===== src/rtl/vga_timing_gen_if.sv =====
// Timing bus between the video timing generator and its consumers.
// The master drives the raster position and syncs. The slave drives the ce/run controls.
interface vga_timing_gen_if #(
  parameter int FC_W = 8
);
  logic            ce;
  logic            run;
  logic [11:0]     pixel_x;
  logic [11:0]     pixel_y;
  logic            de;
  logic            hsync;
  logic            vsync;
  logic            line_start;
  logic            frame_start;
  logic [FC_W-1:0] frame_count;

  modport master (
    input  ce, run,
    output pixel_x, pixel_y, de, hsync, vsync, line_start, frame_start, frame_count
  );

  modport slave (
    output ce, run,
    input  pixel_x, pixel_y, de, hsync, vsync, line_start, frame_start, frame_count
  );
endinterface


===== src/rtl/vga_timing_gen.sv =====
// Video timing generator with a pixel clock-enable, run/stop control and a sync/DE delay line.
// The delay line lets the sync outputs line up with a pixel pipeline of known depth.
module vga_timing_gen #(
  parameter int   H_DISP     = 640,
  parameter int   H_FP       = 10,
  parameter int   H_SYNC     = 56,
  parameter int   H_BP       = 62,
  parameter int   V_DISP     = 576,
  parameter int   V_FP       = 21,
  parameter int   V_SYNC     = 5,
  parameter int   V_BP       = 22,
  parameter logic HS_POL     = 1'b0,
  parameter logic VS_POL     = 1'b0,
  parameter int   SYNC_DELAY = 2,
  parameter int   FC_W       = 8
) (
  input logic             clk,
  input logic             reset,
  vga_timing_gen_if.master bus
);
  localparam int H_TOTAL = H_DISP + H_FP + H_SYNC + H_BP;
  localparam int V_TOTAL = V_DISP + V_FP + V_SYNC + V_BP;

  if (H_TOTAL > 4096) begin : g_bad_h
    $error("vga_timing_gen: H_TOTAL exceeds 4096");
  end
  if (V_TOTAL > 4096) begin : g_bad_v
    $error("vga_timing_gen: V_TOTAL exceeds 4096");
  end
  if (SYNC_DELAY < 0 || SYNC_DELAY > 15) begin : g_bad_d
    $error("vga_timing_gen: SYNC_DELAY must be 0..15");
  end

  // Stage fields are active-high. Polarity is applied only at the pins.
  typedef struct packed {
    logic de;
    logic hs;
    logic vs;
    logic ls;
    logic fs;
  } stg_t;

  logic [11:0]            h_cnt, v_cnt;
  logic [FC_W-1:0]        fc;
  stg_t [SYNC_DELAY:0]    stg_q;
  stg_t                   dec;
  logic                   ce_q;
  logic                   h_end, v_end;

  assign h_end = (int'(h_cnt) == H_TOTAL - 1);
  assign v_end = (int'(v_cnt) == V_TOTAL - 1);

  always_comb begin
    dec    = '0;
    dec.de = (int'(h_cnt) < H_DISP) && (int'(v_cnt) < V_DISP);
    dec.hs = (int'(h_cnt) >= H_DISP + H_FP) && (int'(h_cnt) < H_DISP + H_FP + H_SYNC);
    dec.vs = (int'(v_cnt) >= V_DISP + V_FP) && (int'(v_cnt) < V_DISP + V_FP + V_SYNC);
    dec.ls = (h_cnt == '0);
    dec.fs = (h_cnt == '0) && (v_cnt == '0);
  end

  always_ff @(posedge clk or posedge reset) begin
    if (reset) begin
      h_cnt <= '0;
      v_cnt <= '0;
      fc    <= '0;
      stg_q <= '0;
      ce_q  <= 1'b0;
    end else begin
      ce_q <= bus.ce;
      // A frame wrap still counts on the same edge where run drops.
      if (bus.ce && h_end && v_end) fc <= fc + 1'b1;
      if (!bus.run) begin
        h_cnt <= '0;
        v_cnt <= '0;
        stg_q <= '0;
      end else if (bus.ce) begin
        if (h_end) begin
          h_cnt <= '0;
          v_cnt <= v_end ? 12'd0 : v_cnt + 12'd1;
        end else begin
          h_cnt <= h_cnt + 12'd1;
        end
        stg_q[0] <= dec;
        for (int i = 1; i <= SYNC_DELAY; i++) stg_q[i] <= stg_q[i-1];
      end
    end
  end

  assign bus.pixel_x     = h_cnt;
  assign bus.pixel_y     = v_cnt;
  assign bus.de          = stg_q[SYNC_DELAY].de;
  assign bus.hsync       = stg_q[SYNC_DELAY].hs ? HS_POL : ~HS_POL;
  assign bus.vsync       = stg_q[SYNC_DELAY].vs ? VS_POL : ~VS_POL;
  // Gating with the registered ce makes each strobe exactly one clk wide when ce is sparse.
  assign bus.line_start  = stg_q[SYNC_DELAY].ls & ce_q;
  assign bus.frame_start = stg_q[SYNC_DELAY].fs & ce_q;
  assign bus.frame_count = fc;
endmodule


===== src/flat_wrapper.sv =====
// flat-port wrapper written by rule: the top's interface ports become plain ports
module vga_timing_gen_flat 
#(
  parameter int   H_DISP     = 640,
  parameter int   H_FP       = 10,
  parameter int   H_SYNC     = 56,
  parameter int   H_BP       = 62,
  parameter int   V_DISP     = 576,
  parameter int   V_FP       = 21,
  parameter int   V_SYNC     = 5,
  parameter int   V_BP       = 22,
  parameter logic HS_POL     = 1'b0,
  parameter logic VS_POL     = 1'b0,
  parameter int   SYNC_DELAY = 2,
  parameter int   FC_W       = 8
)
  (clk, reset, bus_ce, bus_run, bus_pixel_x, bus_pixel_y, bus_de, bus_hsync, bus_vsync, bus_line_start, bus_frame_start, bus_frame_count);
  vga_timing_gen_if #(.FC_W(FC_W)) bus_i ();
  input logic clk;
  input logic reset;
  input wire logic [$bits(bus_i.ce)-1:0] bus_ce;
  input wire logic [$bits(bus_i.run)-1:0] bus_run;
  output wire logic [$bits(bus_i.pixel_x)-1:0] bus_pixel_x;
  output wire logic [$bits(bus_i.pixel_y)-1:0] bus_pixel_y;
  output wire logic [$bits(bus_i.de)-1:0] bus_de;
  output wire logic [$bits(bus_i.hsync)-1:0] bus_hsync;
  output wire logic [$bits(bus_i.vsync)-1:0] bus_vsync;
  output wire logic [$bits(bus_i.line_start)-1:0] bus_line_start;
  output wire logic [$bits(bus_i.frame_start)-1:0] bus_frame_start;
  output wire logic [$bits(bus_i.frame_count)-1:0] bus_frame_count;
  assign bus_i.ce = bus_ce;
  assign bus_i.run = bus_run;
  assign bus_pixel_x = bus_i.pixel_x;
  assign bus_pixel_y = bus_i.pixel_y;
  assign bus_de = bus_i.de;
  assign bus_hsync = bus_i.hsync;
  assign bus_vsync = bus_i.vsync;
  assign bus_line_start = bus_i.line_start;
  assign bus_frame_start = bus_i.frame_start;
  assign bus_frame_count = bus_i.frame_count;
  vga_timing_gen #(.H_DISP(H_DISP), .H_FP(H_FP), .H_SYNC(H_SYNC), .H_BP(H_BP), .V_DISP(V_DISP), .V_FP(V_FP), .V_SYNC(V_SYNC), .V_BP(V_BP), .HS_POL(HS_POL), .VS_POL(VS_POL), .SYNC_DELAY(SYNC_DELAY), .FC_W(FC_W)) u_core (.clk(clk), .reset(reset), .bus(bus_i));
endmodule

===== config.mk =====
export PLATFORM = asap7
export DESIGN_NAME = vga_timing_gen_flat
export DESIGN_NICKNAME = d
export VERILOG_FILES = /design/src/rtl/vga_timing_gen_if.sv /design/src/rtl/vga_timing_gen.sv /design/src/flat_wrapper.sv
export SDC_FILE = /design/constraint.sdc
export NUM_CORES = 1
export LEC_CHECK = 0
export ABC_CLOCK_PERIOD_IN_PS = 250
export BUFFER_PORTS_ARGS = -buffer_cell BUFx2_ASAP7_75t_R
export CORE_MARGIN = 3
export CORE_UTILIZATION = 35
export CORNER = BC
export DETAILED_ROUTE_END_ITERATION = 8
export MAX_ROUTING_LAYER = M5
export PLACE_DENSITY = 0.54
export SLEW_MARGIN = 15
export SYNTH_ARGS = -nofsm -noshare
export SYNTH_HDL_FRONTEND = slang
export SYNTH_SLANG_ARGS = --single-unit

===== constraint.sdc =====
# times in ps, capacitances in fF
create_clock -name clk -period 250 [get_ports clk]
set_input_delay 12.5 -clock clk [delete_from_list [all_inputs] [get_ports clk]]
set_output_delay 12.5 -clock clk [all_outputs]
set_load 0.5 [all_outputs]

==> flow_summary.ini, run 1 <==
[floorplan]
die_area_um2 = 268
fp.dieW_um = 16.4
top_level_ports = 41
core-area_um2 = 103
fp-row-count = 37
die_h_um = 16.4
start_util = 0.365

[pwr]
powerDensity_nw_per_um2 = 8920
ir_drop_mv = 2.66
power.leakage_nw = 24.1

[logic_synthesis]
synth-seq-cells = 48
avgSynthCellArea_um2 = 0.145
yosys-top-cells-area = DFFASRHQNx1 48%, XNOR2x2 6.4%, INVx1 5.2%
synth_top_area_frac = 0.484
yosys.area.top_type = DFFASRHQNx1
synth.cell_area_um2 = 37.6
yosysSeqAreaShare = 0.484
synth_cells = 260
yosysWarnings = 1
ys_types = 27

[route]
drtIter0Drc = 51
vias_per_cell = 6.07
via_count = 2679
first_pass_iters = 3
wl_per_cell_um = 1.91
antenna_left = 0
wl_um = 843
route.detailed.drc = 0

[sta]
fin_setup_tns_ps = 0
relSlewSlack = 0.608
fin_skew_ps = 4.14
holdWs_ps = 4.30
fmax_ghz = 4.23
fin_crit_ps = 236
period_share = 0.945
tightest_slew_ps = 125
setup_viol = 0
finalHoldViolations = 0
maxSlewViolCount = 0
rsz0062_at_grt = false

[setup_path]
path_max_fanout = 4
critPathRequiredTime_ps = 280
rrSetupSlack_ps = 14
crit_path_start_kind = flop
critical_path_class = flop to flop
cp.arrival_ps = 267
cp-end-kind = flop

[clock_tree]
cts_tree = done
cts-htree-levels = 2
clk_pin_slew_ps = 33
root_buffer = BUFx2
cts_setup_buffers = 0
clockBufferDepth = 2
cts.sinks = 48
post_cts_resize_count = 0
numCtsBuffers = 5
clock_latency_ps = 43
cts_hold_buf = 4

[run]
maxCapViolCount = 0

[global_routing]
grt_util_all_layers = 0.0500
grt_pass1_wl_um = 1330
grt_max_degree = 31
grt_pass1_vias = 2479
grt-ovfl-total = 0

[layout]
final_cell_mix = 49 x BUFx2, 48 x DFFASRHQNx1, 48 x TIEHIx1, 45 x INVx1, 22 x BUFx3
syn2layout_area_growth_pct = 24.0
n_fill_cell = 585
fin_nets = 370
layout_commonest_cell = BUFx2
num_antenna_cells = 0
layout-drive-gt1-share = 0.335

[status]
status = finished, final reports clean

[placed_design]
dp_hpwl_um = 654
port_buffers = 40
place_congestion = 0.596

[hold_path]
hp-class = primary input to asynchronous set/reset pin
-- power breakdown --
group          internal, W  switching [W]
registers         0.000192     0.00000682
clock network    0.0000511       0.000100
logic            0.0000282      0.0000375
-- through the flow --
step,utilization,power [W],worst slack [ps],cells,cell area [µm²]
global route,0.453,0.000433,9.23,441,46.6
global placement,0.443,0.000270,24.5,429,45.6
floorplan,-,0.000252,8.65,307,39.7
finish,0.453,0.000416,13.6,441,46.6
CTS,0.453,0.000419,15.5,441,46.6
detailed placement,0.443,0.000270,20.3,429,45.6
-- sequential cells by signal, summed over array words and instances (netlist names) --
name / flops
u_core.bus.de: 1
u_core.bus.frame_count: 8
u_core.bus.pixel_x: 12
u_core.bus.pixel_y: 12
u_core.ce_q: 1
u_core.stg_q: 14
-- layout make-up --
class | instances | area, µm² | share of cell area
Clock inverter | 2 | 0.175 | 0.00375
Timing Repair Buffer | 67 | 5.28 | 0.113
Multi-Input combinational cell | 151 | 16.2 | 0.348
Sequential cell | 48 | 18.2 | 0.390
Clock buffer | 6 | 0.539 | 0.0116
Tie cell | 48 | 2.10 | 0.0450
Inverter | 45 | 1.97 | 0.0422
Tap cell | 74 | 2.16 | 0.0463
-- layer usage --
metal | track usage | routed length [µm]
M2 | 0.0830 | 334
M3 | 0.0777 | 414
M4 | 0.0152 | 67
M5 | 0.0106 | 26
M6 | - | 0
M7 | - | 0
-- cell families (layout without fill, tap and decap cells) --
kind of cell,Yosys count,in the layout,synth area share
compound gates,40,40,0.114
buf+inv,60,120,0.0838
other cells,1,48,0.00116
xor+xnor,18,18,0.0779
flops,48,48,0.484
simple gates,93,93,0.239
-- worst paths after layout --
check | start | to | cells after the start
worst min-delay path | reset | u_core.bus.frame_count[7] | 3
worst max-delay path | u_core.bus.pixel_y[5] | u_core.bus.pixel_y[11] | 6
min in group clk | bus_run | u_core.bus.pixel_x[8] | 3
worst min register to register | u_core.bus.frame_count[7] | u_core.bus.frame_count[7] | 2
max in group asynchronous | reset | u_core.bus.pixel_y[9] | 4
worst max register to register | u_core.bus.pixel_y[5] | u_core.bus.pixel_y[11] | 6
-- synth_stat cells --
cell type / instances
NOR2x1: 8
BUFx6f: 1
OA21x2: 2
OR3x1: 9
OR3x4: 2
AO21x1: 12
BUFx2: 13
BUFx3: 1
OA211x2: 12
DFFASRHQNx1: 48
OR5x1: 9
NAND2x1: 16
AND4x1: 8
OAI21x1: 10
XNOR2x2: 15
AND3x1: 9
NAND3x1: 2
TIEHIx1: 1
AOI21x1: 1
XNOR2x1: 3
OR4x1: 10
INVx1: 45
AO32x1: 3
AND5x1: 3
AND2x2: 12
OR2x2: 4
OR3x2: 1
-- worst max-delay path, stage by stage, from the launching register on --
cell,delay [ps]
DFFASRHQNx1,48
OR5x1,39
BUFx3,19
OR5x1,41
OR5x1,39
XNOR2x2,23
AND2x2,14
Note: power is estimated with default switching activity, not from simulation.
==> run 2, diff against run 1 <==
--- a/config.mk
+++ b/config.mk
@@ -7,12 +7,14 @@
 export LEC_CHECK = 0
 export ABC_CLOCK_PERIOD_IN_PS = 250
 export BUFFER_PORTS_ARGS = -buffer_cell BUFx2_ASAP7_75t_R
+export CORE_ASPECT_RATIO = 0.75
 export CORE_MARGIN = 3
 export CORE_UTILIZATION = 35
 export CORNER = BC
 export DETAILED_ROUTE_END_ITERATION = 8
 export MAX_ROUTING_LAYER = M5
 export PLACE_DENSITY = 0.54
+export SETUP_SLACK_MARGIN = 50.0
 export SLEW_MARGIN = 15
 export SYNTH_ARGS = -nofsm -noshare
 export SYNTH_HDL_FRONTEND = slang
==> run 2 against run 1 <==
Critical path depth decreased by 1; sequential share of layout area shrank 1.7 points; largest power group unchanged; clock-buffer cell count unchanged; die area increased by 0.48%; global-route usage is 0.25 points higher; power grew 5.2%; sequential power hardly changed; clock skew down 0.80 ps; combinational power grew 2%; final area increased by 4.6%; maximum frequency rose by 7.3%.
==> flow_summary.ini, run 2 (synthesis results as in run 1) <==
[floorplan]
start_util = 0.365
die_h_um = 15.0
fp.dieW_um = 18.0
core-area_um2 = 103
die_area_um2 = 269
top_level_ports = 41
fp-row-count = 32

[placed_design]
place_congestion = 0.586
post-place-ws_ps = 14.3
placed_cell_area_um2 = 45.4
dp_hpwl_um = 673
port_buffers = 40

[hold_path]
holdPathEnd = u_core.bus.pixel_x[2]
hp-class = primary input to flop
min_from = bus_run
whs_path_depth = 3

[sta]
period_share = 0.881
maxSlewViolCount = 0
relSlewSlack = 0.551
rsz0062_at_grt = true
fin_crit_ps = 220
tightest_slew_ps = 144
finalWorstSetupSlack_ps = 29.7
fmax_ghz = 4.54
finalHoldViolations = 0
setup_viol = 0
fin_skew_ps = 3.34
fin_setup_tns_ps = 0

[setup_path]
cp_cell_sequence = OR3x2, OR4x1, OR5x2, OR4x1, XNOR2x1
critical_path.max_stage_delay_ps = 52
critical_path_class = flop to flop
timing.rr.end = u_core.bus.frame_count[5]
r2r-start = u_core.bus.pixel_x[0]
rr_worst_depth = 5
cp_slowest_cell = DFFASRHQNx1
cp.arrival_ps = 252
rrSetupSlack_ps = 30
cp.depth = 5
crit_family = simple AND/OR/NAND/NOR gates
crit_path_start_kind = flop
cp_common_cell = OR4x1
crit_buf_inv = 0
critPathRequiredTime_ps = 281
path_max_fanout = 6
cp-end-kind = flop

[route]
wl_per_cell_um = 1.98
via_count = 2836
drtIter0Drc = 70
antenna_left = 0
wl_m2_um = 403
first_pass_iters = 4
routed.top_layer = M5
vias_per_cell = 6.25
wl_um = 897
wl_m4_um = 100
route.detailed.drc = 0
dr_wl_m3_um = 377

[layout]
final_cell_mix = 48 x DFFASRHQNx1, 48 x TIEHIx1, 45 x INVx1, 45 x BUFx3, 44 x BUFx2
fin_nets = 393
num_antenna_cells = 0
design_area_um2 = 48.8
multiInputGateArea_um2 = 16.5
regMostFlops = u_core.stg_q
n_fill_cell = 569
syn2layout_area_growth_pct = 29.7
ff_latch_area_um2 = 18.2
fin_util = 0.473
layout-drive-gt1-share = 0.385
largest_register_ffs = 14

[status]
status = finished, final reports clean

[pwr]
power.leakage_nw = 28.2
powerDensity_nw_per_um2 = 8980
ir_drop_mv = 2.77

[clock_tree]
clockBufferDepth = 2
cts.sinks = 48
root_buffer = BUFx4
numCtsBuffers = 5
cts_tree = done
cts-htree-levels = 2
clk_pin_slew_ps = 22
clock_latency_ps = 45

[global_routing]
grt_pass1_wl_um = 1390
grt_pass1_vias = 2590
grt-ovfl-total = 0
grt_max_degree = 29
grt_util_all_layers = 0.0525

[run]
maxCapViolCount = 0
-- run 2: metal layers --
layer,up-vias,track usage
M1,1077,-
M2,1573,0.102
M3,159,0.0673
M4,27,0.0217
M5,0,0.00712
M6,0,-
M7,-,-
-- run 2: power breakdown --
group	switching (W)	total (W)	internal (W)
logic	0.0000374	0.0000669	0.0000295
clock network	0.0000993	0.000171	0.0000717
registers	0.00000763	0.000200	0.000192
-- run 2: final cells by class --
| class | instances | area share |
|---|---|---|
| repair buffers | 90 | 0.150 |
| flip-flops and latches | 48 | 0.373 |
| well taps | 64 | 0.0383 |
| inverters | 45 | 0.0404 |
| clock inverters | 2 | 0.00359 |
| clock buffers | 6 | 0.0141 |
| tie cells | 48 | 0.0431 |
| multi-input cells | 151 | 0.338 |
-- run 2: worst max-delay path by stage --
stage                     startpoint  slack (ps)                   endpoint
3_3_place_gp   u_core.bus.pixel_x[0]          16  u_core.bus.frame_count[5]
3_5_place_dp   u_core.bus.pixel_x[0]          14  u_core.bus.frame_count[5]
4_1_cts        u_core.bus.pixel_y[0]          32  u_core.bus.frame_count[5]
5_1_grt        u_core.bus.pixel_x[0]          26  u_core.bus.frame_count[5]
6_report       u_core.bus.pixel_x[0]          30  u_core.bus.frame_count[5]
2_1_floorplan  u_core.bus.pixel_y[1]          17  u_core.bus.frame_count[5]
-- run 2: through the flow --
| stage | hold WS, ps | power, W | cells |
|---|---|---|---|
| finish | 5.06 | 0.000438 | 454 |
| global route | 6.84 | 0.000457 | 454 |
| CTS | 5.09 | 0.000442 | 451 |
| detailed placement | 37.1 | 0.000269 | 419 |
| global placement | 37.0 | 0.000268 | 419 |
| floorplan | 2.53 | 0.000252 | 307 |
-- run 2: what timing repair did --
item / 4_1_cts / 5_1_grt
setup buffers: 20 / 3
resized for setup: 3 / 0
endpoints found under the hold margin: 15 / 0
setup endpoints to repair: 18 / 24
pin swaps: 19 / 11
gates cloned: 0 / 0
hold buffers: 4 / 0
-- run 2: tightest hold or removal path: stages --
cell and delay [ps]:
BUFx2 11, BUFx2 22, AND3x1 16
==> run 3, diff against run 2 <==
--- a/config.mk
+++ b/config.mk
@@ -9,11 +9,12 @@
 export BUFFER_PORTS_ARGS = -buffer_cell BUFx2_ASAP7_75t_R
 export CORE_ASPECT_RATIO = 0.75
 export CORE_MARGIN = 3
-export CORE_UTILIZATION = 35
+export CORE_UTILIZATION = 58
 export CORNER = BC
 export DETAILED_ROUTE_END_ITERATION = 8
+export GPL_ROUTABILITY_DRIVEN = 1
 export MAX_ROUTING_LAYER = M5
-export PLACE_DENSITY = 0.54
+export PLACE_DENSITY = 0.82
 export SETUP_SLACK_MARGIN = 50.0
 export SLEW_MARGIN = 15
 export SYNTH_ARGS = -nofsm -noshare
==> run 3 against run 2 <==
Global-route usage up 1.4 points; power down 7.0%; sequential power about the same; sequential cell count unchanged; clock power down 19%; cell count down 2.9%; critical path depth unchanged; first-iteration DRC count up 64%; worst setup slack worse by 5.4 ps; clock-buffer cell count down 1; critical endpoint unchanged; largest cell class unchanged; highest routed layer unchanged.
==> flow_summary.ini, run 3 (synthesis results as in run 1) <==
[status]
status = finished, final reports clean

[clock_tree]
root_buffer = BUFx2
clock_latency_ps = 43
cts_tree = done
numCtsBuffers = 5
clk_pin_slew_ps = 35
cts.sinks = 48
cts-htree-levels = 2
clockBufferDepth = 2

[floorplan]
fp.dieW_um = 15.3
die_h_um = 13.0
core-area_um2 = 59.8
top_level_ports = 41
fp-row-count = 24
die_area_um2 = 198
start_util = 0.628

[sta]
tightest_slew_ps = 115
maxSlewViolCount = 0
fin_setup_tns_ps = 0
setup_viol = 0
period_share = 0.903
fin_skew_ps = 5.21
fin_crit_ps = 226
finalHoldViolations = 0
relSlewSlack = 0.639
rsz0062_at_grt = true
fmax_ghz = 4.43

[pwr]
ir_drop_mv = 3.15
powerDensity_nw_per_um2 = 8400
switching_power_w = 0.000147
swShare = 0.362
power_frac_seq = 0.490
power.leakage_nw = 28.4
combPwrFrac = 0.170
total_power_w = 0.000407
clock_power_share = 0.341
power.internal_w = 0.000260

[route]
antenna_left = 0
drtIter0Drc = 115
first_pass_iters = 3
vias_per_cell = 6.63
via_count = 2926
wl_per_cell_um = 1.90
route.detailed.drc = 0
wl_um = 836

[setup_path]
r2r-start = u_core.bus.pixel_y[3]
path_max_fanout = 6
critical_path_class = flop to flop
critical_path.max_stage_delay_ps = 50
critPathRequiredTime_ps = 282
cp_cell_sequence = OR5x1, OR5x1, OR5x2, OR4x1, XNOR2x1
rr_worst_depth = 5
timing.rr.end = u_core.bus.frame_count[5]
crit_buf_inv = 0
crit_family = simple AND/OR/NAND/NOR gates
cp_common_cell = OR5x1
cp-end-kind = flop
crit_path_start_kind = flop
cp_slowest_cell = OR5x2
rrSetupSlack_ps = 24
cp.arrival_ps = 258

[placed_design]
place_congestion = 0.579
placed_cell_area_um2 = 44.8
dp.cells = 402
dp_hpwl_um = 609
port_buffers = 40

[layout]
fin_nets = 396
largest_register_ffs = 14
num_antenna_cells = 0
syn2layout_area_growth_pct = 28.8
layout_commonest_cell = BUFx2
stdcell_count = 441
regMostFlops = u_core.stg_q
final_cell_mix = 49 x BUFx2, 48 x DFFASRHQNx1, 48 x TIEHIx1, 47 x BUFx3, 45 x INVx1
layout-drive-gt1-share = 0.387
design_area_um2 = 48.4

[run]
maxCapViolCount = 0

[global_routing]
grt-ovfl-total = 0
grt_max_degree = 49
grt_pass1_vias = 2597
grt_pass1_wl_um = 1330
grt_util_all_layers = 0.0664

[hold_path]
hp-class = primary input to asynchronous set/reset pin
run 3: cell count changes in the layout (fill, tap and decap cells not counted):
| cell | before | now |
|---|---|---|
| BUFx2 | 44 | 49 |
| INVx5 | 1 | 0 |
| CKINVDCx5p33 | 0 | 1 |
| NAND3x2 | 1 | 0 |
| BUFx8 | 1 | 0 |
| INVx3 | 1 | 2 |
| BUFx4 | 5 | 0 |
| NAND3x1 | 1 | 2 |
| BUFx6f | 1 | 2 |
| BUFx3 | 45 | 47 |
run 3: worst max path at each step:
stage / start / to / cells after the start
final: u_core.bus.pixel_y[3] / u_core.bus.frame_count[5] / 5
after global placement: u_core.bus.pixel_x[1] / u_core.bus.frame_count[5] / 5
after global routing: u_core.bus.pixel_y[3] / u_core.bus.frame_count[5] / 5
after floorplan: u_core.bus.pixel_y[1] / u_core.bus.frame_count[5] / 7
after detailed placement: u_core.bus.pixel_x[1] / u_core.bus.frame_count[5] / 5
after CTS: u_core.bus.pixel_y[3] / u_core.bus.frame_count[5] / 5
run 3: per-stage QoR:
step           setup WS, ps  hold WS (ps)   util
4_1_cts                26.9          2.66  0.798
6_report               24.3          3.38  0.810
5_1_grt                22.1          3.57  0.810
3_5_place_dp           16.9          36.5  0.749
2_1_floorplan          16.9          2.53      -
3_3_place_gp           20.0          36.7  0.749
run 3: final cells by class:
class / count / area [µm²]
flip-flops and latches: 48 / 18.2
clock inverters: 3 / 0.467
multi-input cells: 151 / 16.3
fillers: 261 / 11.4
repair buffers: 93 / 7.61
clock buffers: 5 / 0.365
well taps: 48 / 1.40
tie cells: 48 / 2.10
inverters: 45 / 1.97
run 3: what timing repair did:
action / in CTS / in global routing
hold buffers: 4 / 0
endpoints found under the setup margin: 19 / 20
setup buffers: 20 / 7
gates resized for setup: 3 / 1
endpoints found under the hold margin: 20 / 0
pin swaps: 22 / 14
run 3: power by group through the flow:
stage	combinational (W)	sequential (W)	clock, W
after floorplan	0.0000473	0.000205	0
after global placement	0.0000613	0.000206	0
after detailed placement	0.0000616	0.000206	0
after CTS	0.0000675	0.000199	0.000138
after global routing	0.0000736	0.000200	0.000146
final	0.0000691	0.000199	0.000139
run 3: worst min-delay path, cell delays in order:
cell and delay, ps:
BUFx2 10, BUFx2 12, INVx1 5, BUFx3 39
run 3: per-layer routing:
| metal | up-vias | wire length, µm | global-route usage |
|---|---|---|---|
| M1 | 1083 | - | - |
| M2 | 1560 | 283 | 0.115 |
| M3 | 250 | 406 | 0.104 |
| M4 | 33 | 128 | 0.0222 |
| M5 | 0 | 18 | 0.00614 |
| M6 | 0 | 0 | - |
| M7 | - | 0 | - |
